This design was run with modified .lib files in place of the original ASAP7 PDK's. Gate delays, capacitances and power were changed (see the excerpt below), so these are not the results of the original ASAP7. The PDK's .lef, .gds and wire RC files are unchanged.

`src/rtl/my_addsub_seq_if.sv`:
```
// Start/busy/done handshake and operand/result bus of the sequential add/subtract unit.
// The master issues operations; the slave is the arithmetic unit.
interface my_addsub_seq_if #(
    parameter int WIDTH = 32
);
    logic             start;
    logic [1:0]       op;
    logic             cin;
    logic [WIDTH-1:0] A;
    logic [WIDTH-1:0] B;
    logic             busy;
    logic             done;
    logic [WIDTH-1:0] result;
    logic             c_out;
    logic             ovf;
    logic             zero;
    logic             neg;

    modport master (
        output start, op, cin, A, B,
        input  busy, done, result, c_out, ovf, zero, neg
    );

    modport slave (
        input  start, op, cin, A, B,
        output busy, done, result, c_out, ovf, zero, neg
    );
endinterface

```
`src/rtl/my_addsub_seq.sv`:
```
// Multi-cycle ADD/SUB/ADC/SBC unit: one CHUNK-bit slice per clock, LSB slice first,
// with a registered carry between slices and flags captured on the completion edge.
module my_addsub_seq #(
    parameter int WIDTH = 32,
    parameter int CHUNK = 8
) (
    input  logic             clk,
    input  logic             rst_n,
    my_addsub_seq_if.slave   bus
);
    localparam int N     = WIDTH / CHUNK;
    localparam int IDX_W = (N > 1) ? $clog2(N) : 1;
    localparam logic [IDX_W-1:0] LAST_IDX = IDX_W'(N - 1);

    typedef enum logic {
        IDLE,
        RUN
    } stateType;

    stateType         state;
    stateType         nextState;
    logic [WIDTH-1:0] opA;
    logic [WIDTH-1:0] opB;
    logic [WIDTH-1:0] resultReg;
    logic [WIDTH-1:0] nextResult;
    logic [CHUNK:0]   sliceSum;
    logic [IDX_W-1:0] idx;
    logic             carry;
    logic             launch;
    logic             isLast;
    logic             busyReg;
    logic             doneReg;
    logic             cOutReg;
    logic             ovfReg;
    logic             zeroReg;
    logic             negReg;

    assign launch = (state == IDLE) && bus.start;
    assign isLast = (idx == LAST_IDX);

    // NOTE: every output of a combinational block gets a default first, so no path leaves it unassigned and no latch is inferred.
    always_comb begin
        nextState = state;
        case (state)
            IDLE:    if (bus.start) nextState = RUN;
            RUN:     if (isLast)    nextState = IDLE;
            default: nextState = IDLE;
        endcase
    end

    // NOTE: sequential state uses non-blocking assignments so every register samples pre-edge values.
    always_ff @(posedge clk or negedge rst_n) begin
        if (!rst_n) state <= IDLE;
        else        state <= nextState;
    end

    always_comb begin
        sliceSum   = {1'b0, opA[idx*CHUNK +: CHUNK]} + {1'b0, opB[idx*CHUNK +: CHUNK]}
                   + {{CHUNK{1'b0}}, carry};
        nextResult = resultReg;
        nextResult[idx*CHUNK +: CHUNK] = sliceSum[CHUNK-1:0];
    end

    always_ff @(posedge clk or negedge rst_n) begin
        if (!rst_n) begin
            opA       <= '0;
            opB       <= '0;
            resultReg <= '0;
            carry     <= 1'b0;
            idx       <= '0;
            busyReg   <= 1'b0;
            doneReg   <= 1'b0;
            cOutReg   <= 1'b0;
            ovfReg    <= 1'b0;
            zeroReg   <= 1'b0;
            negReg    <= 1'b0;
        end else begin
            doneReg <= 1'b0;
            if (launch) begin
                // Subtraction is A + ~B + 1; the +1 (or the external carry) enters via the slice carry.
                opA     <= bus.A;
                opB     <= bus.op[0] ? ~bus.B : bus.B;
                case (bus.op)
                    2'b00:   carry <= 1'b0;
                    2'b01:   carry <= 1'b1;
                    default: carry <= bus.cin;
                endcase
                idx     <= '0;
                busyReg <= 1'b1;
            end else if (state == RUN) begin
                resultReg <= nextResult;
                carry     <= sliceSum[CHUNK];
                idx       <= isLast ? '0 : idx + 1'b1;
                if (isLast) begin
                    busyReg <= 1'b0;
                    doneReg <= 1'b1;
                    cOutReg <= sliceSum[CHUNK];
                    ovfReg  <= (opA[WIDTH-1] == opB[WIDTH-1]) && (nextResult[WIDTH-1] != opA[WIDTH-1]);
                    zeroReg <= (nextResult == '0);
                    negReg  <= nextResult[WIDTH-1];
                end
            end
        end
    end

    assign bus.busy   = busyReg;
    assign bus.done   = doneReg;
    assign bus.result = resultReg;
    assign bus.c_out  = cOutReg;
    assign bus.ovf    = ovfReg;
    assign bus.zero   = zeroReg;
    assign bus.neg    = negReg;
endmodule

```
`src/flat_wrapper.sv`:
```
// flat-port wrapper written by rule: the top's interface ports become plain ports
module my_addsub_seq_flat 
#(
    parameter int WIDTH = 32,
    parameter int CHUNK = 8
)
  (clk, rst_n, bus_start, bus_op, bus_cin, bus_A, bus_B, bus_busy, bus_done, bus_result, bus_c_out, bus_ovf, bus_zero, bus_neg);
  my_addsub_seq_if #(.WIDTH(WIDTH)) bus_i ();
  input  logic clk;
  input  logic rst_n;
  input wire logic [$bits(bus_i.start)-1:0] bus_start;
  input wire logic [$bits(bus_i.op)-1:0] bus_op;
  input wire logic [$bits(bus_i.cin)-1:0] bus_cin;
  input wire logic [$bits(bus_i.A)-1:0] bus_A;
  input wire logic [$bits(bus_i.B)-1:0] bus_B;
  output wire logic [$bits(bus_i.busy)-1:0] bus_busy;
  output wire logic [$bits(bus_i.done)-1:0] bus_done;
  output wire logic [$bits(bus_i.result)-1:0] bus_result;
  output wire logic [$bits(bus_i.c_out)-1:0] bus_c_out;
  output wire logic [$bits(bus_i.ovf)-1:0] bus_ovf;
  output wire logic [$bits(bus_i.zero)-1:0] bus_zero;
  output wire logic [$bits(bus_i.neg)-1:0] bus_neg;
  assign bus_i.start = bus_start;
  assign bus_i.op = bus_op;
  assign bus_i.cin = bus_cin;
  assign bus_i.A = bus_A;
  assign bus_i.B = bus_B;
  assign bus_busy = bus_i.busy;
  assign bus_done = bus_i.done;
  assign bus_result = bus_i.result;
  assign bus_c_out = bus_i.c_out;
  assign bus_ovf = bus_i.ovf;
  assign bus_zero = bus_i.zero;
  assign bus_neg = bus_i.neg;
  my_addsub_seq #(.WIDTH(WIDTH), .CHUNK(CHUNK)) u_core (.clk(clk), .rst_n(rst_n), .bus(bus_i));
endmodule
```
`config.mk`:
```
export PLATFORM = asap7
export DESIGN_NAME = my_addsub_seq_flat
export DESIGN_NICKNAME = d
export VERILOG_FILES = /design/src/rtl/my_addsub_seq_if.sv /design/src/rtl/my_addsub_seq.sv /design/src/flat_wrapper.sv
export SDC_FILE = /design/constraint.sdc
export NUM_CORES = 1
export LEC_CHECK = 0
export ABC_AREA = 1
export BUFFER_PORTS_ARGS = -buffer_cell BUFx2_ASAP7_75t_R
export CAP_MARGIN = 20
export CORE_AREA = 1 1 20.7 20.9
export CORNER = WC
export DETAILED_ROUTE_END_ITERATION = 7
export DIE_AREA = 0 0 21.7 21.9
export PLACE_DENSITY = 0.44
export SLEW_MARGIN = 10
export SYNTH_ARGS = -nofsm -noshare
export SYNTH_HDL_FRONTEND = slang
export SYNTH_SLANG_ARGS = --single-unit
export WC_NLDM_LIB_FILES = /design/modified/asap7sc7p5t_AO_RVT_SS_nldm_211120.lib /design/modified/asap7sc7p5t_INVBUF_RVT_SS_nldm_220122.lib /design/modified/asap7sc7p5t_OA_RVT_SS_nldm_211120.lib /design/modified/asap7sc7p5t_SIMPLE_RVT_SS_nldm_211120.lib /design/modified/asap7sc7p5t_SEQ_RVT_SS_nldm_220123.lib
```
`constraint.sdc`:
```
# times in ps, capacitances in fF
create_clock -name clk -period 3080 [get_ports clk]
set_input_delay 308 -clock clk [delete_from_list [all_inputs] [get_ports clk]]
set_output_delay 308 -clock clk [all_outputs]
set_load 0.5 [all_outputs]
```
`asap7_excerpts/config.mk`:
```
# Some lines of asap7/config.mk
# The design's config.mk overrides what is set with ?=.
export DONT_USE_CELLS          = *x1p*_ASAP7* *xp*_ASAP7*
export DONT_USE_CELLS          += SDF* ICG*
export IO_PLACER_H             ?= M4
export IO_PLACER_V             ?= M5
export MIN_ROUTING_LAYER       ?= M2
export MIN_CLK_ROUTING_LAYER   ?= M4
export MAX_ROUTING_LAYER       ?= M7
```
`asap7_excerpts/tech.lef`:
```
# Some lines of asap7/lef/asap7_tech_1x_201209.lef
LAYER M2
  TYPE ROUTING ;
  DIRECTION HORIZONTAL ;
  WIDTH 0.018 ;
  PITCH 0.045 0.036 ;
END M2
LAYER M3
  TYPE ROUTING ;
  DIRECTION VERTICAL ;
  PITCH 0.036 ;
  WIDTH 0.018 ;
END M3
LAYER M4
  TYPE ROUTING ;
  DIRECTION HORIZONTAL ;
  PITCH 0.048 ;
  WIDTH 0.024 ;
END M4
LAYER M5
  TYPE ROUTING ;
  DIRECTION VERTICAL ;
  PITCH 0.048 ;
  WIDTH 0.024 ;
END M5
LAYER M6
  TYPE ROUTING ;
  DIRECTION HORIZONTAL ;
  PITCH 0.064 ;
  WIDTH 0.032 ;
END M6
LAYER M7
  TYPE ROUTING ;
  DIRECTION VERTICAL ;
  PITCH 0.064 ;
  WIDTH 0.032 ;
  TYPE ROUTING ;
  DIRECTION VERTICAL ;
END M7
# Some lines of asap7/lef/asap7sc7p5t_28_R_1x_220121a.lef
SITE asap7sc7p5t
  CLASS CORE ;
  SIZE 0.054 BY 0.270 ;
END asap7sc7p5t
```
`asap7_excerpts/setRC.tcl`:
```
# Some lines of asap7/setRC.tcl
# kohm/um and fF/um, for estimates until the routed wires are extracted.
set_layer_rc -layer M2 -resistance 4.62311E-02 -capacitance 1.84542E-01
set_layer_rc -layer M3 -resistance 3.63251E-02 -capacitance 1.53955E-01
set_layer_rc -layer M4 -resistance 2.03083E-02 -capacitance 1.89434E-01
set_layer_rc -layer M5 -resistance 1.93005E-02 -capacitance 1.71593E-01
set_layer_rc -layer M6 -resistance 1.18619E-02 -capacitance 1.76146E-01
set_layer_rc -layer M7 -resistance 1.25311E-02 -capacitance 1.47030E-01
set_wire_rc -signal -resistance 3.23151E-02 -capacitance 1.73323E-01
set_wire_rc -clock -resistance 5.13971E-02 -capacitance 1.44549E-01
```
`asap7_excerpts/modified/cells.lib`:
```
/* Modified .lib (not the original ASAP7 values) */
/* Excerpt of the modified library that the flow read. Cells: for some kinds of gate, the type with
   the most instances after synthesis of the first run. Some cells of the worst setup path after
   synthesis of the first run are included. Some of that path's arcs have their delay table, with
   only the index points near the path's slews and loads. Of an arc's conditions, only those that
   set its delay on the path are kept. Further tables are examples, with their first few index
   points only. All files have the units and conditions of the first. Everything else is left out.
   */
/* /design/modified/asap7sc7p5t_AO_RVT_SS_nldm_211120.lib (modified) */
library (asap7sc7p5t_AO_RVT_SS_nldm_211120) {
  delay_model : table_lookup;
  capacitive_load_unit (1,ff);
  leakage_power_unit : "1pW";
  time_unit : "1ps";
  voltage_unit : "1V";
  input_threshold_pct_fall : 50;
  input_threshold_pct_rise : 50;
  nom_voltage : 0.63;
  output_threshold_pct_fall : 50;
  output_threshold_pct_rise : 50;
  slew_lower_threshold_pct_fall : 10;
  slew_lower_threshold_pct_rise : 10;
  slew_upper_threshold_pct_fall : 90;
  slew_upper_threshold_pct_rise : 90;
  lu_table_template (delay_template_7x7_x1) {
    variable_1 : input_net_transition;
    variable_2 : total_output_net_capacitance;
  }
  power_lut_template (power_template_7x7_x1) {
    variable_1 : input_transition_time;
    variable_2 : total_output_net_capacitance;
  }
  cell (AO21x1_ASAP7_75t_R) {
    area : 0.08748;
    leakage_power () {
      value : 2887.98;
    }
    pin (Y) {
      direction : output;
      function : "(A1 * A2) + (B)";
      internal_power () {
        related_pin : "B";
        when : "(!A1 * !A2)";
        rise_power (power_template_7x7_x1) {
          index_1 ("5, 10, 20");
          index_2 ("0.72, 1.44, 2.88");
          values ( \
            "0.0470634, 0.0486073, 0.0497872", \
            "0.0457001, 0.0473038, 0.0485952", \
            "0.0431936, 0.0446125, 0.0462192" \
          );
        }
      }
    }
    pin (A1) {
      direction : input;
      capacitance : 0.45791;
      rise_capacitance : 0.45791;
      fall_capacitance : 0.451283;
    }
    pin (A2) {
      direction : input;
      capacitance : 0.470144;
      rise_capacitance : 0.469932;
      fall_capacitance : 0.470144;
    }
    pin (B) {
      direction : input;
      capacitance : 0.470935;
      rise_capacitance : 0.467553;
      fall_capacitance : 0.470935;
    }
  }
  cell (AO221x1_ASAP7_75t_R) {
    area : 0.1458;
    pin (Y) {
      direction : output;
      function : "(A1 * A2) + (B1 * B2) + (C)";
      timing () {
        related_pin : "C";
        timing_sense : positive_unate;
        timing_type : combinational;
        when : "(A1 * !A2 * B1 * !B2)";
        cell_fall (delay_template_7x7_x1) {
          index_1 ("10, 20");
          index_2 ("0.72, 1.44, 2.88");
          values ( \
            "49.861, 55.9118, 65.7867", \
            "52.2631, 58.3116, 68.2033" \
          );
        }
      }
    }
    pin (A1) {
      direction : input;
      capacitance : 0.389068;
      rise_capacitance : 0.386544;
      fall_capacitance : 0.389068;
    }
    pin (A2) {
      direction : input;
      capacitance : 0.360155;
      rise_capacitance : 0.359346;
      fall_capacitance : 0.360155;
    }
    pin (B1) {
      direction : input;
      capacitance : 0.430454;
      rise_capacitance : 0.430355;
      fall_capacitance : 0.430454;
    }
    pin (B2) {
      direction : input;
      capacitance : 0.401444;
      rise_capacitance : 0.401444;
      fall_capacitance : 0.397803;
    }
    pin (C) {
      direction : input;
      capacitance : 0.398627;
      rise_capacitance : 0.394897;
      fall_capacitance : 0.398627;
    }
  }
}
/* /design/modified/asap7sc7p5t_INVBUF_RVT_SS_nldm_220122.lib (modified) */
library (asap7sc7p5t_INVBUF_RVT_SS_nldm_211120) {
  lu_table_template (delay_template_7x7_x1) {
    variable_1 : input_net_transition;
    variable_2 : total_output_net_capacitance;
  }
  cell (BUFx2_ASAP7_75t_R) {
    area : 0.0729;
    leakage_power () {
      value : 4186.7;
    }
    pin (Y) {
      direction : output;
      function : "A";
    }
    pin (A) {
      direction : input;
      capacitance : 0.44572;
      rise_capacitance : 0.44572;
      fall_capacitance : 0.44561;
    }
  }
  cell (BUFx6f_ASAP7_75t_R) {
    area : 0.1458;
    pin (Y) {
      direction : output;
      function : "A";
      timing () {
        related_pin : "A";
        timing_sense : positive_unate;
        timing_type : combinational;
        cell_fall (delay_template_7x7_x1) {
          index_1 ("10, 20, 40, 80");
          index_2 ("2.88, 5.76, 11.52");
          values ( \
            "25.0718, 28.3567, 33.8845", \
            "28.5201, 31.8706, 37.4597", \
            "35.3319, 38.7052, 44.2651", \
            "45.3625, 48.9895, 54.881" \
          );
        }
      }
    }
    pin (A) {
      direction : input;
      capacitance : 0.984931;
      rise_capacitance : 0.984931;
      fall_capacitance : 0.983858;
    }
  }
  cell (INVx1_ASAP7_75t_R) {
    area : 0.04374;
    leakage_power () {
      value : 1096.09;
    }
    pin (Y) {
      direction : output;
      function : "!A";
      timing () {
        related_pin : "A";
        timing_sense : negative_unate;
        timing_type : combinational;
        cell_fall (delay_template_7x7_x1) {
          index_1 ("40, 80, 160");
          index_2 ("1.44, 2.88");
          values ( \
            "22.5922, 30.6472", \
            "30.9647, 42.2667", \
            "42.115, 57.6887" \
          );
        }
      }
    }
    pin (A) {
      direction : input;
      capacitance : 0.4688;
      rise_capacitance : 0.4688;
      fall_capacitance : 0.468271;
    }
  }
}
/* /design/modified/asap7sc7p5t_OA_RVT_SS_nldm_211120.lib (modified) */
library (asap7sc7p5t_OA_RVT_SS_nldm_211120) {
  lu_table_template (delay_template_7x7_x1) {
    variable_1 : input_net_transition;
    variable_2 : total_output_net_capacitance;
  }
  cell (OAI21x1_ASAP7_75t_R) {
    area : 0.11664;
    leakage_power () {
      value : 2023.76;
    }
    pin (Y) {
      direction : output;
      function : "(!A1 * !A2) + (!B)";
      timing () {
        related_pin : "A1";
        timing_sense : negative_unate;
        timing_type : combinational;
        cell_rise (delay_template_7x7_x1) {
          index_1 ("40, 80, 160");
          index_2 ("0.72, 1.44");
          values ( \
            "31.8614, 38.9498", \
            "40.7758, 49.9534", \
            "52.4362, 64.7241" \
          );
        }
      }
    }
    pin (A1) {
      direction : input;
      capacitance : 0.904851;
      rise_capacitance : 0.904851;
      fall_capacitance : 0.896262;
    }
    pin (A2) {
      direction : input;
      capacitance : 0.769443;
      rise_capacitance : 0.769443;
      fall_capacitance : 0.767799;
    }
    pin (B) {
      direction : input;
      capacitance : 1.02745;
      rise_capacitance : 1.02664;
      fall_capacitance : 1.02745;
    }
  }
}
/* /design/modified/asap7sc7p5t_SIMPLE_RVT_SS_nldm_211120.lib (modified) */
library (asap7sc7p5t_SIMPLE_RVT_SS_nldm_211120) {
  lu_table_template (delay_template_7x7_x1) {
    variable_1 : input_net_transition;
    variable_2 : total_output_net_capacitance;
  }
  power_lut_template (power_template_7x7_x1) {
    variable_1 : input_transition_time;
    variable_2 : total_output_net_capacitance;
  }
  cell (AND3x1_ASAP7_75t_R) {
    area : 0.08748;
    leakage_power () {
      value : 2050.61;
    }
    pin (Y) {
      direction : output;
      function : "(A * B * C)";
      timing () {
        related_pin : "B";
        timing_sense : positive_unate;
        timing_type : combinational;
        cell_rise (delay_template_7x7_x1) {
          index_1 ("40, 80");
          index_2 ("0.72, 1.44");
          values ( \
            "39.9752, 45.5259", \
            "47.237, 53.0221" \
          );
        }
      }
    }
    pin (A) {
      direction : input;
      capacitance : 0.548668;
      rise_capacitance : 0.547046;
      fall_capacitance : 0.548668;
    }
    pin (B) {
      direction : input;
      capacitance : 0.511133;
      rise_capacitance : 0.511133;
      fall_capacitance : 0.501984;
    }
    pin (C) {
      direction : input;
      capacitance : 0.510343;
      rise_capacitance : 0.510343;
      fall_capacitance : 0.499426;
    }
  }
  cell (FAx1_ASAP7_75t_R) {
    area : 0.20412;
    leakage_power () {
      value : 6093.03;
    }
    pin (CON) {
      direction : output;
      function : "(!A * !B) + (!A * !CI) + (!B * !CI)";
      timing () {
        related_pin : "B";
        timing_sense : negative_unate;
        timing_type : combinational;
        when : "(!A * CI)";
        cell_rise (delay_template_7x7_x1) {
          index_1 ("10, 20");
          index_2 ("0.72, 1.44");
          values ( \
            "41.4341, 53.478", \
            "44.7942, 56.95" \
          );
        }
      }
    }
    pin (SN) {
      direction : output;
      function : "(A * B * !CI) + (A * !B * CI) + (!A * B * CI) + (!A * !B * !CI)";
    }
    pin (A) {
      direction : input;
      capacitance : 1.41239;
      rise_capacitance : 1.41239;
      fall_capacitance : 1.40962;
    }
    pin (B) {
      direction : input;
      capacitance : 1.54541;
      rise_capacitance : 1.54455;
      fall_capacitance : 1.54541;
    }
    pin (CI) {
      direction : input;
      capacitance : 1.17272;
      rise_capacitance : 1.16886;
      fall_capacitance : 1.17272;
    }
  }
  cell (NAND2x1_ASAP7_75t_R) {
    area : 0.08748;
    leakage_power () {
      value : 1325.87;
    }
    pin (Y) {
      direction : output;
      function : "(!A) + (!B)";
    }
    pin (A) {
      direction : input;
      capacitance : 0.906401;
      rise_capacitance : 0.906401;
      fall_capacitance : 0.874572;
    }
    pin (B) {
      direction : input;
      capacitance : 0.905955;
      rise_capacitance : 0.905865;
      fall_capacitance : 0.905955;
    }
  }
  cell (NAND3x1_ASAP7_75t_R) {
    area : 0.16038;
    pin (Y) {
      direction : output;
      function : "(!A) + (!B) + (!C)";
      timing () {
        related_pin : "C";
        timing_sense : negative_unate;
        timing_type : combinational;
        cell_rise (delay_template_7x7_x1) {
          index_1 ("10, 20, 40, 80");
          index_2 ("0.72, 1.44, 2.88");
          values ( \
            "23.2217, 28.2965, 38.2327", \
            "26.7402, 31.9299, 41.7612", \
            "34.4295, 39.6182, 49.5549", \
            "47.0798, 53.7257, 65.264" \
          );
        }
      }
    }
    pin (A) {
      direction : input;
      capacitance : 1.18119;
      rise_capacitance : 1.18012;
      fall_capacitance : 1.18119;
    }
    pin (B) {
      direction : input;
      capacitance : 1.14769;
      rise_capacitance : 1.14769;
      fall_capacitance : 1.10471;
    }
    pin (C) {
      direction : input;
      capacitance : 1.09689;
      rise_capacitance : 1.09689;
      fall_capacitance : 1.0455;
    }
  }
  cell (NOR2x1_ASAP7_75t_R) {
    area : 0.08748;
    leakage_power () {
      value : 1582.46;
    }
    pin (Y) {
      direction : output;
      function : "(!A * !B)";
      internal_power () {
        related_pin : "B";
        rise_power (power_template_7x7_x1) {
          index_1 ("5, 10");
          index_2 ("0.72, 1.44, 2.88");
          values ( \
            "0.109228, 0.110818, 0.111691", \
            "0.1063, 0.108207, 0.109802" \
          );
        }
      }
    }
    pin (A) {
      direction : input;
      capacitance : 0.742762;
      rise_capacitance : 0.721343;
      fall_capacitance : 0.742762;
    }
    pin (B) {
      direction : input;
      capacitance : 0.754967;
      rise_capacitance : 0.754967;
      fall_capacitance : 0.753605;
    }
  }
  cell (NOR3x1_ASAP7_75t_R) {
    area : 0.16038;
    pin (Y) {
      direction : output;
      function : "(!A * !B * !C)";
      timing () {
        related_pin : "C";
        timing_sense : negative_unate;
        timing_type : combinational;
        cell_fall (delay_template_7x7_x1) {
          index_1 ("20, 40");
          index_2 ("0.72, 1.44");
          values ( \
            "25.1415, 29.6766", \
            "34.0035, 38.7811" \
          );
        }
      }
    }
    pin (A) {
      direction : input;
      capacitance : 0.976954;
      rise_capacitance : 0.976954;
      fall_capacitance : 0.973241;
    }
    pin (B) {
      direction : input;
      capacitance : 0.947013;
      rise_capacitance : 0.91862;
      fall_capacitance : 0.947013;
    }
    pin (C) {
      direction : input;
      capacitance : 0.911368;
      rise_capacitance : 0.877413;
      fall_capacitance : 0.911368;
    }
  }
  cell (OR2x2_ASAP7_75t_R) {
    area : 0.08748;
    leakage_power () {
      value : 2624.8;
    }
    pin (Y) {
      direction : output;
      function : "(A) + (B)";
      timing () {
        related_pin : "A";
        timing_sense : positive_unate;
        timing_type : combinational;
        cell_rise (delay_template_7x7_x1) {
          index_1 ("5, 10, 20");
          index_2 ("1.44, 2.88");
          values ( \
            "23.0591, 27.7495", \
            "24.7237, 29.4097", \
            "27.8777, 32.5516" \
          );
        }
      }
    }
    pin (A) {
      direction : input;
      capacitance : 0.41154;
      rise_capacitance : 0.404239;
      fall_capacitance : 0.41154;
    }
    pin (B) {
      direction : input;
      capacitance : 0.423534;
      rise_capacitance : 0.423534;
      fall_capacitance : 0.422659;
    }
  }
  cell (TIEHIx1_ASAP7_75t_R) {
    area : 0.04374;
    leakage_power () {
      value : 1.89591;
    }
    pin (H) {
      direction : output;
      function : "1";
    }
  }
  cell (XOR2x2_ASAP7_75t_R) {
    area : 0.16038;
    leakage_power () {
      value : 3291.53;
    }
    pin (Y) {
      direction : output;
      function : "(A * !B) + (!A * B)";
      timing () {
        related_pin : "A";
        timing_sense : positive_unate;
        timing_type : combinational;
        when : "!B";
        cell_rise (delay_template_7x7_x1) {
          index_1 ("5, 10");
          index_2 ("1.44, 2.88, 5.76");
          values ( \
            "28.833, 34.1623, 43.3447", \
            "30.1043, 35.4223, 44.5982" \
          );
        }
      }
    }
    pin (A) {
      direction : input;
      capacitance : 0.737112;
      rise_capacitance : 0.681651;
      fall_capacitance : 0.737112;
    }
    pin (B) {
      direction : input;
      capacitance : 0.784006;
      rise_capacitance : 0.784006;
      fall_capacitance : 0.777042;
    }
  }
}
/* /design/modified/asap7sc7p5t_SEQ_RVT_SS_nldm_220123.lib (modified) */
library (asap7sc7p5t_SEQ_RVT_SS_nldm_220123) {
  lu_table_template (delay_template_7x7) {
    variable_1 : input_net_transition;
    variable_2 : total_output_net_capacitance;
  }
  power_lut_template (passive_power_template_7x1) {
    variable_1 : input_transition_time;
  }
  cell (DFFASRHQNx1_ASAP7_75t_R) {
    area : 0.37908;
    leakage_power () {
      value : 4725.18;
    }
    pin (QN) {
      direction : output;
      function : "IQN";
      timing () {
        related_pin : "CLK";
        timing_sense : non_unate;
        timing_type : rising_edge;
        cell_rise (delay_template_7x7) {
          index_1 ("5, 10");
          index_2 ("2.88, 5.76");
          values ( \
            "102.846, 126.499", \
            "104.81, 128.462" \
          );
        }
      }
    }
    pin (CLK) {
      direction : input;
      capacitance : 0.325487;
      rise_capacitance : 0.325487;
      fall_capacitance : 0.325047;
      internal_power () {
        when : "(!D * !RESETN * !SETN * !QN)";
        rise_power (passive_power_template_7x1) {
          index_1 ("5, 10, 20");
          values ( \
            "0.17406, 0.172771, 0.170729" \
          );
        }
      }
    }
    pin (D) {
      direction : input;
      capacitance : 0.395858;
      rise_capacitance : 0.395858;
      fall_capacitance : 0.39127;
    }
    pin (RESETN) {
      direction : input;
      capacitance : 0.528019;
      rise_capacitance : 0.528019;
      fall_capacitance : 0.525799;
    }
    pin (SETN) {
      direction : input;
      capacitance : 0.769807;
      rise_capacitance : 0.769807;
      fall_capacitance : 0.769425;
    }
    ff (IQN,IQNN) {
      clear : "!SETN";
      clocked_on : "CLK";
      next_state : "!D";
      preset : "!RESETN";
    }
  }
}
```
Results with the modified .lib:
==> Yosys cells after proc, flatten, opt, wreduce, memory -nomap -nowiden <==
Cells that the tools add are included.
{ "totals": {"reg_bits": 106, "inputBits": 70, "word_cells": 53} }
{ "op_classes": {"add_sub_neg": 4, "n_eq_ne": 4, "shifts": 4, "n_mux": 17, "n_bitwise": 3, "reduce_logical": 9} }
{ "op_table": {"columns": ["cell", "n"], "rows": [
  ["$shiftx 32x6->8", 2],
  ["$neg 5->34", 1],
  ["$shift 8x34->32 const A", 1],
  ["$shiftx 8x34->32", 1],
  ["$bwmux 32", 1],
  ["$logic_not 32->1", 1],
  ["$mux 32", 1],
  ["$not 32->32", 1],
  ["$mux 1", 10],
  ["$add 8x8->9", 1],
  ["$add 9x1->9", 1],
  ["$mux 2", 3],
  ["$pmux 1 s2", 2],
  ["$reduce_and 2->1", 2],
  ["$reduce_bool 2->1", 2],
  ["$reduce_and 3->1", 1],
  ["$add 2x1->2 const B", 1],
  ["$eq 2x1->1 const B", 1],
  ["$eq 2x2->1 const B", 1],
  ["$logic_and 1x1->1", 2],
  ["$logic_not 2->1", 1],
  ["$not 1->1", 2],
  ["$eq 1x1->1", 1],
  ["$ne 1x1->1", 1]
]} }

==> Longest topological paths before layout <==
Gate-level depths: netlist of the first run.
{ "logic_depth": {"depth_word": 7, "depth_mapped": 28} }

==> Worst setup path after synthesis of the first run <==
Ideal clock, no wire load.
{ "synth_path": {"kind": "register to register", "from": "reg u_core.idx[1]", "to": "reg u_core.zeroReg (netlist: u_core.bus.zero)", "setup_time_ps": 14.1, "arrival_time_ps": 1088.9, "path_slack_ps": 1976.9, "path_stages_with_launch": 29, "n_path_buf": 4, "cell_sequence": "DFFASRHQNx1 BUFx12f NOR2x2 BUFx6f BUFx2 AO22x1 AO221x1 BUFx2 FAx1 INVx1 OAI21x1 AOI21x1 AOI21x1 OR2x2 AOI22x1 FAx1 INVx1 AND3x1 AOI21x1 NAND2x1 NOR3x1 NAND2x1 AOI21x1 NAND2x1 NOR2x1 NAND2x1 NOR2x1 NAND3x1 OAI21x1"} }
{ "synth_via": {"elab_chain_cells": 6, "elab_cells_between_ends": 11, "classes_between": "add/sub (3); eq/ne (1); shift (4); mux (1); reduce/logical (2)"} }
{ "synth_lines": {"columns": ["item", "line_no", "text"], "rows": [
  ["start: declaration", "my_addsub_seq.sv:27", "logic [IDX_W-1:0] idx;"],
  ["start signal: assignment", "my_addsub_seq.sv:93", "idx <= isLast ? '0 : idx + 1'b1;"],
  ["$shiftx 32x6->8", "my_addsub_seq.sv:58", "sliceSum = {1'b0, opA[idx*CHUNK +: CHUNK]} + {1'b0, opB[idx*CHUNK +: CHUNK]}"],
  ["$add 8x8->9", "my_addsub_seq.sv:58", null],
  ["$add 9x1->9", "my_addsub_seq.sv:59", "+ {{CHUNK{1'b0}}, carry};"],
  ["$shiftx 8x34->32", "my_addsub_seq.sv:61", "nextResult[idx*CHUNK +: CHUNK] = sliceSum[CHUNK-1:0];"],
  ["$bwmux 32", "my_addsub_seq.sv:61", null],
  ["$logic_not 32->1", "my_addsub_seq.sv:99", "zeroReg <= (nextResult == '0);"],
  ["end signal: assignment", "my_addsub_seq.sv:99", null],
  ["end: declaration", "my_addsub_seq.sv:35", "logic zeroReg;"]
]} }
Parallel ways exist; a longest one is shown, timed or not.
A chain may end at the register's enable or synchronous reset.

==> Worst setup path in the final report of the first run <==
Ends and elaborated chain as after synthesis.

==> Use of the excerpt's cells after synthesis of the first run <==
{ "synth_cell_usage": {"columns": ["cell", "n", "area_um2"], "rows": [
  ["DFFASRHQNx1", 106, 40.182],
  ["AO21x1", 104, 9.098],
  ["NOR2x1", 103, 9.010],
  ["INVx1", 91, 3.980],
  ["AND3x1", 36, 3.149],
  ["XOR2x2", 35, 5.613],
  ["BUFx2", 34, 2.479],
  ["NAND2x1", 30, 2.624],
  ["OR2x2", 13, 1.137],
  ["OAI21x1", 7, 0.816],
  ["FAx1", 3, 0.612],
  ["NAND3x1", 3, 0.481],
  ["NOR3x1", 3, 0.481],
  ["AO221x1", 3, 0.437],
  ["BUFx6f", 2, 0.292],
  ["TIEHIx1", 1, 0.044],
  ["other types (20)", 114, 14.726],
  ["total", 688, 95.164]
]} }

==> Slew, load and delay along the worst setup path after synthesis of the first run <==
Ideal clock, no wire load.
{ "synth_launch": {"kind": "register to register", "launch_clk_at_ps": 0.0} }
{ "synth_path_arcs": {"columns": ["cell", "arc", "edges", "in_slew_ps", "fanout", "load_fF", "cell_delay_ps", "out_arrival_ps"], "rows": [
  ["DFFASRHQNx1", "CLK -> QN", "rise -> rise", 0.0, 3, 5.12, 119.3, 119.3],
  ["BUFx12f", "A -> Y", "rise -> rise", 97.7, 10, 9.99, 47.5, 166.8],
  ["NOR2x2", "B -> Y", "rise -> fall", 22.1, 3, 2.81, 23.7, 190.5],
  ["BUFx6f", "A -> Y", "fall -> fall", 28.4, 10, 6.76, 35.7, 226.2],
  ["BUFx2", "A -> Y", "fall -> fall", 18.7, 10, 7.09, 47.9, 274.1],
  ["AO22x1", "A2 -> Y", "fall -> fall", 41.5, 1, 0.40, 47.7, 321.8],
  ["AO221x1", "C -> Y", "fall -> fall", 15.9, 1, 0.45, 49.0, 370.8],
  ["BUFx2", "A -> Y", "fall -> fall", 18.0, 1, 1.55, 32.3, 403.0],
  ["FAx1", "B -> CON", "fall -> rise", 15.3, 2, 1.42, 55.0, 458.0],
  ["INVx1", "A -> Y", "rise -> fall", 91.9, 2, 2.07, 37.8, 495.8],
  ["OAI21x1", "A1 -> Y", "fall -> rise", 40.5, 1, 0.79, 32.7, 528.4],
  ["AOI21x1", "A2 -> Y", "rise -> fall", 38.9, 2, 2.14, 28.0, 556.5],
  ["(+6 left out)", null, null, null, null, null, null, null],
  ["AND3x1", "B -> Y", "rise -> rise", 50.5, 1, 0.95, 43.7, 838.4],
  ["AOI21x1", "B -> Y", "rise -> fall", 22.8, 2, 1.66, 20.7, 859.1],
  ["NAND2x1", "B -> Y", "fall -> rise", 32.2, 1, 0.88, 23.1, 882.2],
  ["NOR3x1", "C -> Y", "rise -> fall", 29.9, 1, 0.91, 30.7, 913.0],
  ["NAND2x1", "B -> Y", "fall -> rise", 31.7, 1, 0.95, 23.5, 936.5],
  ["AOI21x1", "B -> Y", "rise -> fall", 28.0, 1, 0.91, 18.6, 955.1],
  ["NAND2x1", "B -> Y", "fall -> rise", 21.4, 1, 0.75, 18.9, 974.0],
  ["NOR2x1", "B -> Y", "rise -> fall", 28.7, 1, 0.91, 22.4, 996.4],
  ["NAND2x1", "B -> Y", "fall -> rise", 24.3, 1, 0.75, 19.7, 1016.2],
  ["NOR2x1", "B -> Y", "rise -> fall", 28.0, 1, 1.05, 23.2, 1039.4],
  ["NAND3x1", "C -> Y", "fall -> rise", 25.2, 1, 0.90, 30.1, 1069.4],
  ["OAI21x1", "A1 -> Y", "rise -> fall", 34.9, 1, 0.39, 19.5, 1088.9]
]} }
{ "synth_capture": {"arrival_time_ps": 1088.9, "required_ps": 3065.9, "path_slack_ps": 1976.9} }

Results with the modified .lib:
==> metrics.md, run 1 <==
| Metric | Value |
|---|---|
| Chip Width | `21.7 um` |
| Floorplan row count | `73` |
| Finished Cell Area | `110 sq um` |
| WS Path Type | `flop to flop` |
| Top cells by count, synth | `DFFASRHQNx1, AO21x1, NOR2x1, INVx1, AOI21x1` |
| Sequential area share after synthesis | `0.422` |
| Syn Inst Count | `688` |
| Hold Path Class | `flop to flop` |
| Skew-Pair Late Insertion Delay | `95 ps` |
| Drt pass-1 iters | `4` |
| Critical Path Source | `u_core.idx[1]` |
| Wire length on M2 | `1010 um` |
| Worst setup SP type | `flop` |
| Power per cell area | `1680 nW/um^2` |
| Synth area leaders | `DFFASRHQNx1, AO21x1, NOR2x1` |
| M3 Routed Length | `1070 um` |
| RSZ-0062 raised after global routing | `false` |
| Drc violations | `0` |
| Average size of a mapped cell | `0.138 sq um` |
| Place WS | `1776 ps` |
| Number of buffers created by CTS | `9` |
| R2r startpoint | `u_core.idx[1]` |
| Async set-reset flop share out of synthesis | `1.00` |
| R2R cell count | `25` |
| Post-CTS Setup Inserts | `0` |
| Area of the multi-input gates | `46.2 sq um` |
| Synth top area share | `0.422` |
| Final setup viols | `0` |
| Min Tclk post-route | `1304 ps` |
| Fill cell count | `1888` |
| Root Buffer Master | `BUFx4` |
| Total grt overflow | `0` |
| Synth warnings | `1` |
| Flop-to-flop setup slack | `1776 ps` |
| Global-route wire length before repair | `3440 um` |
| Worst endpoint data arrival time | `1394 ps` |
| Chip Height | `21.9 um` |
| CP peak stage delay | `202 ps` |
| Placed Area | `108 sq um` |
| Clock buffer depth | `2` |
| Routed M4 length | `143 um` |
| Layout Nets | `948` |
| Initial core utilization | `0.246` |
| Max VDD drop | `0.542 mV` |
| MaxCap Viol Count | `0` |
| DR vias | `6279` |
| Post-CTS sizing | `0` |
| Yosys top cell by area | `DFFASRHQNx1` |
| GRT Util Overall | `0.0588` |
| Fin. max-slew vios | `0` |
| Power Total | `184 uW` |
| Post-DP HPWL | `1760 um` |
| Boundary Pins | `108` |
| Crit. End Element | `flop` |
| I/O Buffers | `107` |
| DR vias/cell | `6.13` |
| Main synth FF type | `DFFASRHQNx1` |
| Run status | `finished, final reports clean` |
| Worst Path Max Fanout | `21` |
| Antenna cells | `0` |
| Most frequent cell after synthesis | `DFFASRHQNx1` |
| Clk sinks | `106` |
| Register area | `40.2 sq um` |
| GP Congestion | `0.543` |
| DR WL/cell | `2.22 um` |
| Mapped cell area | `95.2 sq um` |
| Clk slew on worst S/H paths | `40 ps` |
| Critical R2R Capture | `u_core.bus.zero` |
| Hold Slack | `88.3 ps` |
| Routed wire length | `2280 um` |
| CTS tree | `built` |
| H-tree depth | `3` |
| Worst Tran Pin Value | `247 ps` |
| Final worst slack | `1776 ps` |
| Register bit count reported by yosys | `106` |
| Core Footprint | `387 sq um` |
| Critical path endpoint | `u_core.bus.zero` |
| Critical Path Slowest Stage Cell | `DFFASRHQNx1` |
| Fraction of layout cells with a size suffix above 1 | `0.245` |
| Clock Skew | `6.58 ps` |
| Slew HR | `0.228` |
| Final TNS setup | `0 ps` |
| Required @ worst endpoint | `3171 ps` |
| Area delta synth->final | `15.2%` |
| Die area | `475 sq um` |
| Static leakage | `1370 nW` |
| Unique masters post-synth | `36` |
| Max Used Layer | `M5` |
| Largest net degree at the start of global routing | `60` |
| Maximum clock frequency | `767 MHz` |
| # hold bufs at CTS | `0` |
| Detail Route Antenna Nets | `0` |
| Initial DRC count | `166` |
| Final hold vios | `0` |
| Final period utilization | `0.423` |
| Vias in the first global route | `5867` |
worst min path at each step:
stage / cells after the start / slack [ps] / endpoint / startpoint
2_1_floorplan: 1 / 84 / u_core.bus.result[25] / u_core.bus.result[25]
3_3_place_gp: 1 / 89 / u_core.carry / u_core.carry
3_5_place_dp: 1 / 90 / u_core.carry / u_core.carry
4_1_cts: 1 / 90 / u_core.carry / u_core.carry
5_1_grt: 1 / 93 / u_core.carry / u_core.carry
6_report: 1 / 88 / u_core.carry / u_core.carry
area by class of cell:
type	instances	area share
clock buffers	13	0.0117
clock inverters	2	0.00133
inverters	96	0.0404
multi-input cells	442	0.422
flip-flops and latches	106	0.367
well taps	146	0.0388
tie cells	106	0.0423
repair buffers	114	0.0770
critical path: cells and delay by family, from the launching register on:
kind / cells / cell delay, ps
and+or+nand+nor: 11 / 466
AOI/OAI and AO/OA: 9 / 286
adders and majority gates: 2 / 189
buffers and inverters: 3 / 152
DFF: 1 / 202
per-stage QoR:
stage / util / instances
3_3_place_gp: 0.279 / 1010
5_1_grt: 0.283 / 1025
3_5_place_dp: 0.279 / 1010
4_1_cts: 0.283 / 1025
2_1_floorplan: - / 793
6_report: 0.283 / 1025
routing by layer:
layer,global-route usage,vias to the layer above
M7,0,-
M6,0,0
M5,0.0136,0
M4,0.0183,62
M3,0.112,256
M2,0.144,3527
M1,-,2434
cell families (layout without fill, tap and decap cells):
group	Yosys count	count (layout)	synth area share
compound gates	184	184	0.199
other cells	1	106	0.000460
simple gates	212	212	0.207
flops	106	106	0.422
fa+ha+maj	3	3	0.00643
buf+inv	139	225	0.0913
xor+xnor	43	43	0.0732
where the power goes:
group	leakage [nW]	total [mW]	internal [mW]	switching [mW]
clock	48.8	0.0133	0.00453	0.00876
combinational	1040	0.117	0.0399	0.0760
sequential	289	0.0538	0.0443	0.00921
state kept, by name, indices dropped and copies added, names as in the netlist, 2 cells and up:
name,flops
u_core.opB,32
u_core.opA,32
u_core.bus.result,32
u_core.idx,2
placed cells by master, fill, tap and decap left out, types with 4 or more instances in the layout:
cell / count
BUFx2: 109
DFFASRHQNx1: 106
TIEHIx1: 106
AO21x1: 104
NOR2x1: 103
INVx1: 91
AOI21x1: 45
AND3x1: 36
XOR2x2: 35
NAND2x1: 30
OR2x2: 13
AND2x2: 11
BUFx4: 10
AOI22x1: 8
OAI21x1: 7
BUFx3: 7
NOR2x2: 6
OA21x2: 6
NAND2x2: 5
OAI22x1: 5
INVx3: 4
AO22x1: 4
XNOR2x1: 4
Power figures use the tool's default switching activity.
==> inputs of run 2 (changes only) <==
- ABC_AREA: 1 -> 0
- CORE_AREA: 1 1 20.7 20.9 -> 1 1 20.3 20.5
- DIE_AREA: 0 0 21.7 21.9 -> 0 0 21.3 21.5
- clock period: 3080 -> 1250 ps (I/O delays scaled with it)
Results with the modified .lib:
==> run 2 against run 1 <==
First-iteration DRC count up 11%. Clock-buffer cell count fell by 1. Core utilization is 0.80 points higher. Clock skew up 0.44 ps.
==> metrics.md, run 2 <==
| Metric | Value |
|---|---|
| Main synth FF type | `DFFASRHQNx1` |
| DR vias/cell | `6.41 (+4.6%)` |
| Adder-cell area share of the yosys netlist | `0.0110 (+0.00452)` |
| Worst Tran Pin Value | `218 ps (-29.0 ps)` |
| Chip Width | `21.3 um (-1.8%)` |
| Critical R2R Capture | `u_core.bus.zero` |
| Worst Path Max Fanout | `25 (+19%)` |
| Final TNS setup | `0 ps (unchanged)` |
| Total grt overflow | `0 (unchanged)` |
| Chip Height | `21.5 um (-1.8%)` |
| I/O Buffers | `107 (unchanged)` |
| Global-route wire length before repair | `3400 um (-1.1%)` |
| Commonest non-fill, non-tap cells in the layout | `BUFx2, DFFASRHQNx1, TIEHIx1, NAND2x1, INVx1` |
| Top cells by count, synth | `DFFASRHQNx1, NAND2x1, INVx1, AO21x1, OA21x2` |
| MaxCap Viol Count | `0 (unchanged)` |
| DR vias | `6388 (+1.7%)` |
| DR WL/cell | `2.30 um (+3.4%)` |
| Clk slew on worst S/H paths | `40 ps (about the same)` |
| Drt pass-1 iters | `4 (unchanged)` |
| Register bit count reported by yosys | `106 (unchanged)` |
| Non-filler instance count after layout | `997 (-2.7%)` |
| Clock Skew | `7.02 ps (+0.442 ps)` |
| Xor/xnor cell area share of the yosys netlist | `0.0718 (-0.00144)` |
| Min Tclk post-route | `1089 ps (-215 ps)` |
| Worst Path Buf+Inv | `2 (-1)` |
| CP peak stage delay | `168 ps (-35 ps)` |
| Clk sinks | `106 (unchanged)` |
| Commonest non-fill, non-tap cell in the layout | `BUFx2` |
| H-tree depth | `3 (unchanged)` |
| Vias in the first global route | `5752 (-2.0%)` |
| Final hold vios | `0 (unchanged)` |
| Root Buffer Master | `BUFx4` |
| Most frequent cell after synthesis | `DFFASRHQNx1` |
| Register area | `40.2 sq um (unchanged)` |
| RSZ-0062 raised after global routing | `false` |
| Synth warnings | `1 (unchanged)` |
| Sequential area share after synthesis | `0.438 (+0.0155)` |
| Unique masters post-synth | `35 (-2.8%)` |
| Worst endpoint data arrival time | `1153 ps (-242 ps)` |
| Area of the multi-input gates | `44.0 sq um (-4.9%)` |
| Synth area leaders | `DFFASRHQNx1, NAND2x1, OA21x2` |
| Synth top area share | `0.438 (+0.0155)` |
| WS Path Type | `flop to flop` |
| Placed Area | `105 sq um (-2.5%)` |
| Post-CTS sizing | `0 (unchanged)` |
| Initial core utilization | `0.249 (+0.00346)` |
| Maximum clock frequency | `918 MHz (+20%)` |
| CTS tree | `built` |
| Initial DRC count | `185 (+11%)` |
| Drc violations | `0 (unchanged)` |
| Fraction of layout cells with a size suffix above 1 | `0.350 (+0.105)` |
| Run status | `finished, final reports clean` |
| Complex-gate fraction of the synthesized area | `0.203 (+0.00303)` |
| GRT Util Overall | `0.0610 (+0.00217)` |
| Final core utilization | `0.291 (+0.00798)` |
| GP Congestion | `0.538 (-0.87%)` |
| Average size of a mapped cell | `0.139 sq um (+0.40%)` |
| Detail Route Antenna Nets | `0 (unchanged)` |
| Slew HR | `0.318 (+0.0905)` |
| # hold bufs at CTS | `0 (unchanged)` |
| Finished Cell Area | `107 sq um (-2.2%)` |
| Post-DP HPWL | `1730 um (-1.6%)` |
| Hold Path Class | `input port to async pin` |
| Flop-to-flop setup slack | `161 ps (-1615 ps)` |
| Die area | `458 sq um (-3.6%)` |
| Async set-reset flop share out of synthesis | `1.00 (unchanged)` |
| Boundary Pins | `108 (unchanged)` |
| Syn Inst Count | `661 (-3.9%)` |
| Post-CTS Setup Inserts | `0 (unchanged)` |
| Floorplan row count | `71 (-2.7%)` |
| Antenna cells | `0 (unchanged)` |
| R2r startpoint | `u_core.idx[1]` |
| R2R cell count | `16 (-36%)` |
| Clock buffer depth | `2 (unchanged)` |
| Worst setup SP type | `flop` |
| Number of buffers created by CTS | `9 (unchanged)` |
| Core Footprint | `369 sq um (-4.9%)` |
| Critical Path Slowest Stage Cell | `DFFASRHQNx1` |
| Final period utilization | `0.871 (+0.448)` |
| Skew-Pair Late Insertion Delay | `96 ps (about the same)` |
| Crit. End Element | `flop` |
| Worst path cell trace | `BUFx3, NAND2x1, OA211x2, OA22x2, AO211x2, OA211x2, MAJx2, MAJx2, FAx1, BUFx3, AO32x1, AND5x1, AND4x1, OA211x2, AND4x1, AO32x1` |
| Fin. max-slew vios | `0 (unchanged)` |
| Yosys top cell by area | `DFFASRHQNx1` |
| Mapped cell area | `91.8 sq um (-3.5%)` |
| Final setup viols | `0 (unchanged)` |
| DP Cell Count | `982 (-2.8%)` |
| Cell mode on critical path | `OA211x2` |
| Post-synthesis simple-gate area fraction | `0.194 (-0.0127)` |
| CP top delay family | `compound AO/OA/AOI/OAI gates` |
| Fill cell count | `1809 (-4.2%)` |
| Combinational family with the most area after synthesis | `compound AO/OA/AOI/OAI gates` |
| Area delta synth->final | `16.8%` |
| Routed wire length | `2290 um (+0.57%)` |
| Required @ worst endpoint | `1313 ps (-1857 ps)` |
| Largest net degree at the start of global routing | `57 (-5.0%)` |
| Layout Nets | `924 (-2.5%)` |
-- run 2: kinds of logic after synthesis --
| logic type | Yosys count |
|---|---|
| compound gates | 180 |
| flops | 106 |
| other cells | 1 |
| buf+inv | 128 |
| xor+xnor | 41 |
| fa+ha+maj | 6 |
| simple gates | 199 |
-- run 2: how the worst max path moves through the flow --
stage                        from               to  slack [ps]  cells after the start
detailed placement  u_core.idx[1]  u_core.bus.zero         173                     16
floorplan           u_core.idx[1]  u_core.bus.zero           1                     24
CTS                 u_core.idx[1]  u_core.bus.zero         162                     16
global placement    u_core.idx[1]  u_core.bus.zero         180                     17
global route        u_core.idx[1]  u_core.bus.zero         122                     16
finish              u_core.idx[1]  u_core.bus.zero         161                     16
-- run 2: metrics by stage --
stage | hold WS [ps] | setup WS, ps
final | 51.2 | 161
after global routing | 43.3 | 122
after CTS | 48.9 | 162
after detailed placement | 88.8 | 173
after global placement | 89.0 | 180
after floorplan | 84.3 | 1.42
-- run 2: area by class of cell --
cell class                 instances  share of cell area
inverter                          83              0.0339
timing repair buffer             119              0.0828
multi-input combinational        426               0.410
tap                              142              0.0386
sequential                       106               0.375
tie                              106              0.0432
clock buffer                      12              0.0140
clock inverter                     3             0.00231
-- run 2: per-layer routing --
metal	track usage	wire (um)	vias to the layer above
M1	-	-	2431
M2	0.145	985	3627
M3	0.121	1110	266
M4	0.0193	136	64
M5	0.0130	58	0
M6	0	0	0
M7	0	0	-
Power of run 2 is left out: the tool's default activity adds up to more than one toggle a clock period on the data nets, which glitch-free logic cannot reach.
==> inputs of run 3 (changes only) <==
- CORE_AREA: 1 1 20.3 20.5 -> 1.2 1.2 20.5 20.7
- DIE_AREA: 0 0 21.3 21.5 -> 0 0 21.7 21.9
Results with the modified .lib:
==> run 3 against run 2 <==
Clock-buffer cell count decreased by 1. Worst setup slack better by 21 ps. Routed wire length up 0.52%. Clock skew is 0.89 ps higher. Cell count stayed put. First-iteration DRC count down 40%. Critical path type unchanged. Largest cell class unchanged.
==> metrics.md, run 3 (synthesis results as in run 2) <==
| Metric | Value |
|---|---|
| MaxCap Viol Count | `0 (unchanged)` |
| Chip Height | `21.9 um (+1.9%)` |
| Boundary Pins | `108 (unchanged)` |
| Placed Area | `105 sq um (about the same)` |
| Area delta synth->final | `16.6%` |
| Die area | `475 sq um (+3.8%)` |
| Routed M4 length | `136 um (unchanged)` |
| DR vias/cell | `6.42 (+0.25%)` |
| Clk slew on worst S/H paths | `44 ps (+4 ps)` |
| Total grt overflow | `0 (unchanged)` |
| Run status | `finished, final reports clean` |
| Final period utilization | `0.854 (-0.0171)` |
| Number of buffers created by CTS | `9 (unchanged)` |
| GP Congestion | `0.544 (+1.0%)` |
| Layout Nets | `923 (-0.11%)` |
| WS Path Type | `flop to flop` |
| M3 Routed Length | `1100 um (-1.2%)` |
| CP peak stage delay | `151 ps (-17 ps)` |
| Required @ worst endpoint | `1314 ps (about the same)` |
| Initial DRC count | `111 (-40%)` |
| Worst path cell trace | `BUFx3, NAND2x1, OA211x2, OA22x2, AO211x2, OA211x2, MAJx2, MAJx2, FAx1, BUFx3, AO32x1, AND5x1, AND4x1, OA211x2, AND4x1, AO32x1` |
| DR vias | `6404 (+0.25%)` |
| Commonest non-fill, non-tap cells in the layout | `BUFx2, DFFASRHQNx1, TIEHIx1, NAND2x1, INVx1` |
| Global-route wire length before repair | `3490 um (+2.6%)` |
| Antenna cells | `0 (unchanged)` |
| H-tree depth | `3 (unchanged)` |
| I/O Buffers | `107 (unchanged)` |
| Critical Path Slowest Stage Cell | `DFFASRHQNx1` |
| Fraction of layout cells with a size suffix above 1 | `0.350 (unchanged)` |
| Final TNS setup | `0 ps (unchanged)` |
| CP top delay family | `compound AO/OA/AOI/OAI gates` |
| RSZ-0062 raised after global routing | `false` |
| Root Buffer Master | `BUFx4` |
| Finished Cell Area | `107 sq um (-0.19%)` |
| Post-CTS Setup Inserts | `0 (unchanged)` |
| CTS tree | `built` |
| Largest net degree at the start of global routing | `56 (-1.8%)` |
| Post-CTS sizing | `0 (unchanged)` |
| Core Footprint | `369 sq um (unchanged)` |
| Wire length on M2 | `1010 um (+2.0%)` |
| Skew-Pair Late Insertion Delay | `97 ps (about the same)` |
| Chip Width | `21.7 um (+1.9%)` |
| Clk sinks | `106 (unchanged)` |
| Floorplan row count | `71 (unchanged)` |
| Routed wire length | `2300 um (+0.52%)` |
| Worst endpoint data arrival time | `1132 ps (-20 ps)` |
| Maximum clock frequency | `937 MHz (+2.0%)` |
| Worst setup SP type | `flop` |
| Clock buffer depth | `2 (unchanged)` |
| # hold bufs at CTS | `0 (unchanged)` |
| Slew HR | `0.333 (+0.0143)` |
| Cell mode on critical path | `OA211x2` |
| DR WL/cell | `2.31 um (+0.52%)` |
| Detail Route Antenna Nets | `0 (unchanged)` |
| Final hold vios | `0 (unchanged)` |
| Crit. End Element | `flop` |
| Clock Skew | `7.91 ps (+0.886 ps)` |
| Final setup viols | `0 (unchanged)` |
| Initial core utilization | `0.249 (unchanged)` |
| Worst Path Max Fanout | `24 (-4.0%)` |
| Hold Slack | `43.4 ps (-7.74 ps)` |
| Fin. max-slew vios | `0 (unchanged)` |
| Worst Path Buf+Inv | `2 (unchanged)` |
| Worst Tran Pin Value | `214 ps (-4.58 ps)` |
| Commonest non-fill, non-tap cell in the layout | `BUFx2` |
| Vias in the first global route | `6003 (+4.4%)` |
| Hold Path Class | `input port to async pin` |
| Drt pass-1 iters | `2 (-2)` |
| Drc violations | `0 (unchanged)` |
| GRT Util Overall | `0.0590 (-0.00196)` |
| Post-DP HPWL | `1770 um (+2.2%)` |
| Min Tclk post-route | `1068 ps (-21.4 ps)` |
run 3: changes by cell type in the layout (fill, tap and decap cells not counted):
cell and change:
INVx4 +1, BUFx6f +2, BUFx24 -1, INVx5 +1, BUFx2 -1, BUFx3 -2
run 3: worst reg2reg max path, stage by stage (launching register included):
cell and delay, ps:
DFFASRHQNx1 151, BUFx3 86, NAND2x1 28, OA211x2 83
OA22x2 70, AO211x2 43, OA211x2 68, MAJx2 58
MAJx2 58, FAx1 68, BUFx3 49, AO32x1 42
AND5x1 59, AND4x1 42, OA211x2 50, AND4x1 43
AO32x1 38
run 3: routing by layer:
metal | vias to the layer above | track usage | share of wire
M5 | 0 | 0.0139 | 0.027
M3 | 259 | 0.117 | 0.48
M6 | 0 | 0 | 0
M7 | - | 0 | 0
M1 | 2429 | - | -
M2 | 3656 | 0.139 | 0.44
M4 | 60 | 0.0186 | 0.059
run 3: stage by stage:
| step | utilization | cells | worst slack, ps |
|---|---|---|---|
| after floorplan | - | 766 | 1.42 |
| after global placement | 0.286 | 981 | 203 |
| after detailed placement | 0.286 | 981 | 198 |
| after CTS | 0.290 | 997 | 187 |
| after global routing | 0.290 | 997 | 148 |
| final | 0.290 | 997 | 182 |
run 3: path summary, 6_finish.rpt:
path	start	endpoint	slack [ps]	cells after the start
worst min register to register	u_core.bus.neg	u_core.bus.neg	87	1
worst max-delay path	u_core.idx[1]	u_core.bus.zero	182	16
worst min-delay path	rst_n	u_core.bus.result[17]	43	1
worst max register to register	u_core.idx[1]	u_core.bus.zero	182	16
max in group asynchronous	rst_n	u_core.bus.result[10]	1030	2
min in group clk	bus_A[2]	u_core.opA[2]	53	2
run 3: cell type report:
cell class | instances | area, sq um
fillers | 1836 | 262
inverters | 83 | 3.63
clock buffers | 11 | 1.14
well taps | 142 | 4.14
multi-input cells | 426 | 44.0
tie cells | 106 | 4.64
repair buffers | 118 | 8.85
flip-flops and latches | 106 | 40.2
clock inverters | 5 | 0.437
Power of run 3 is left out for the same reason.
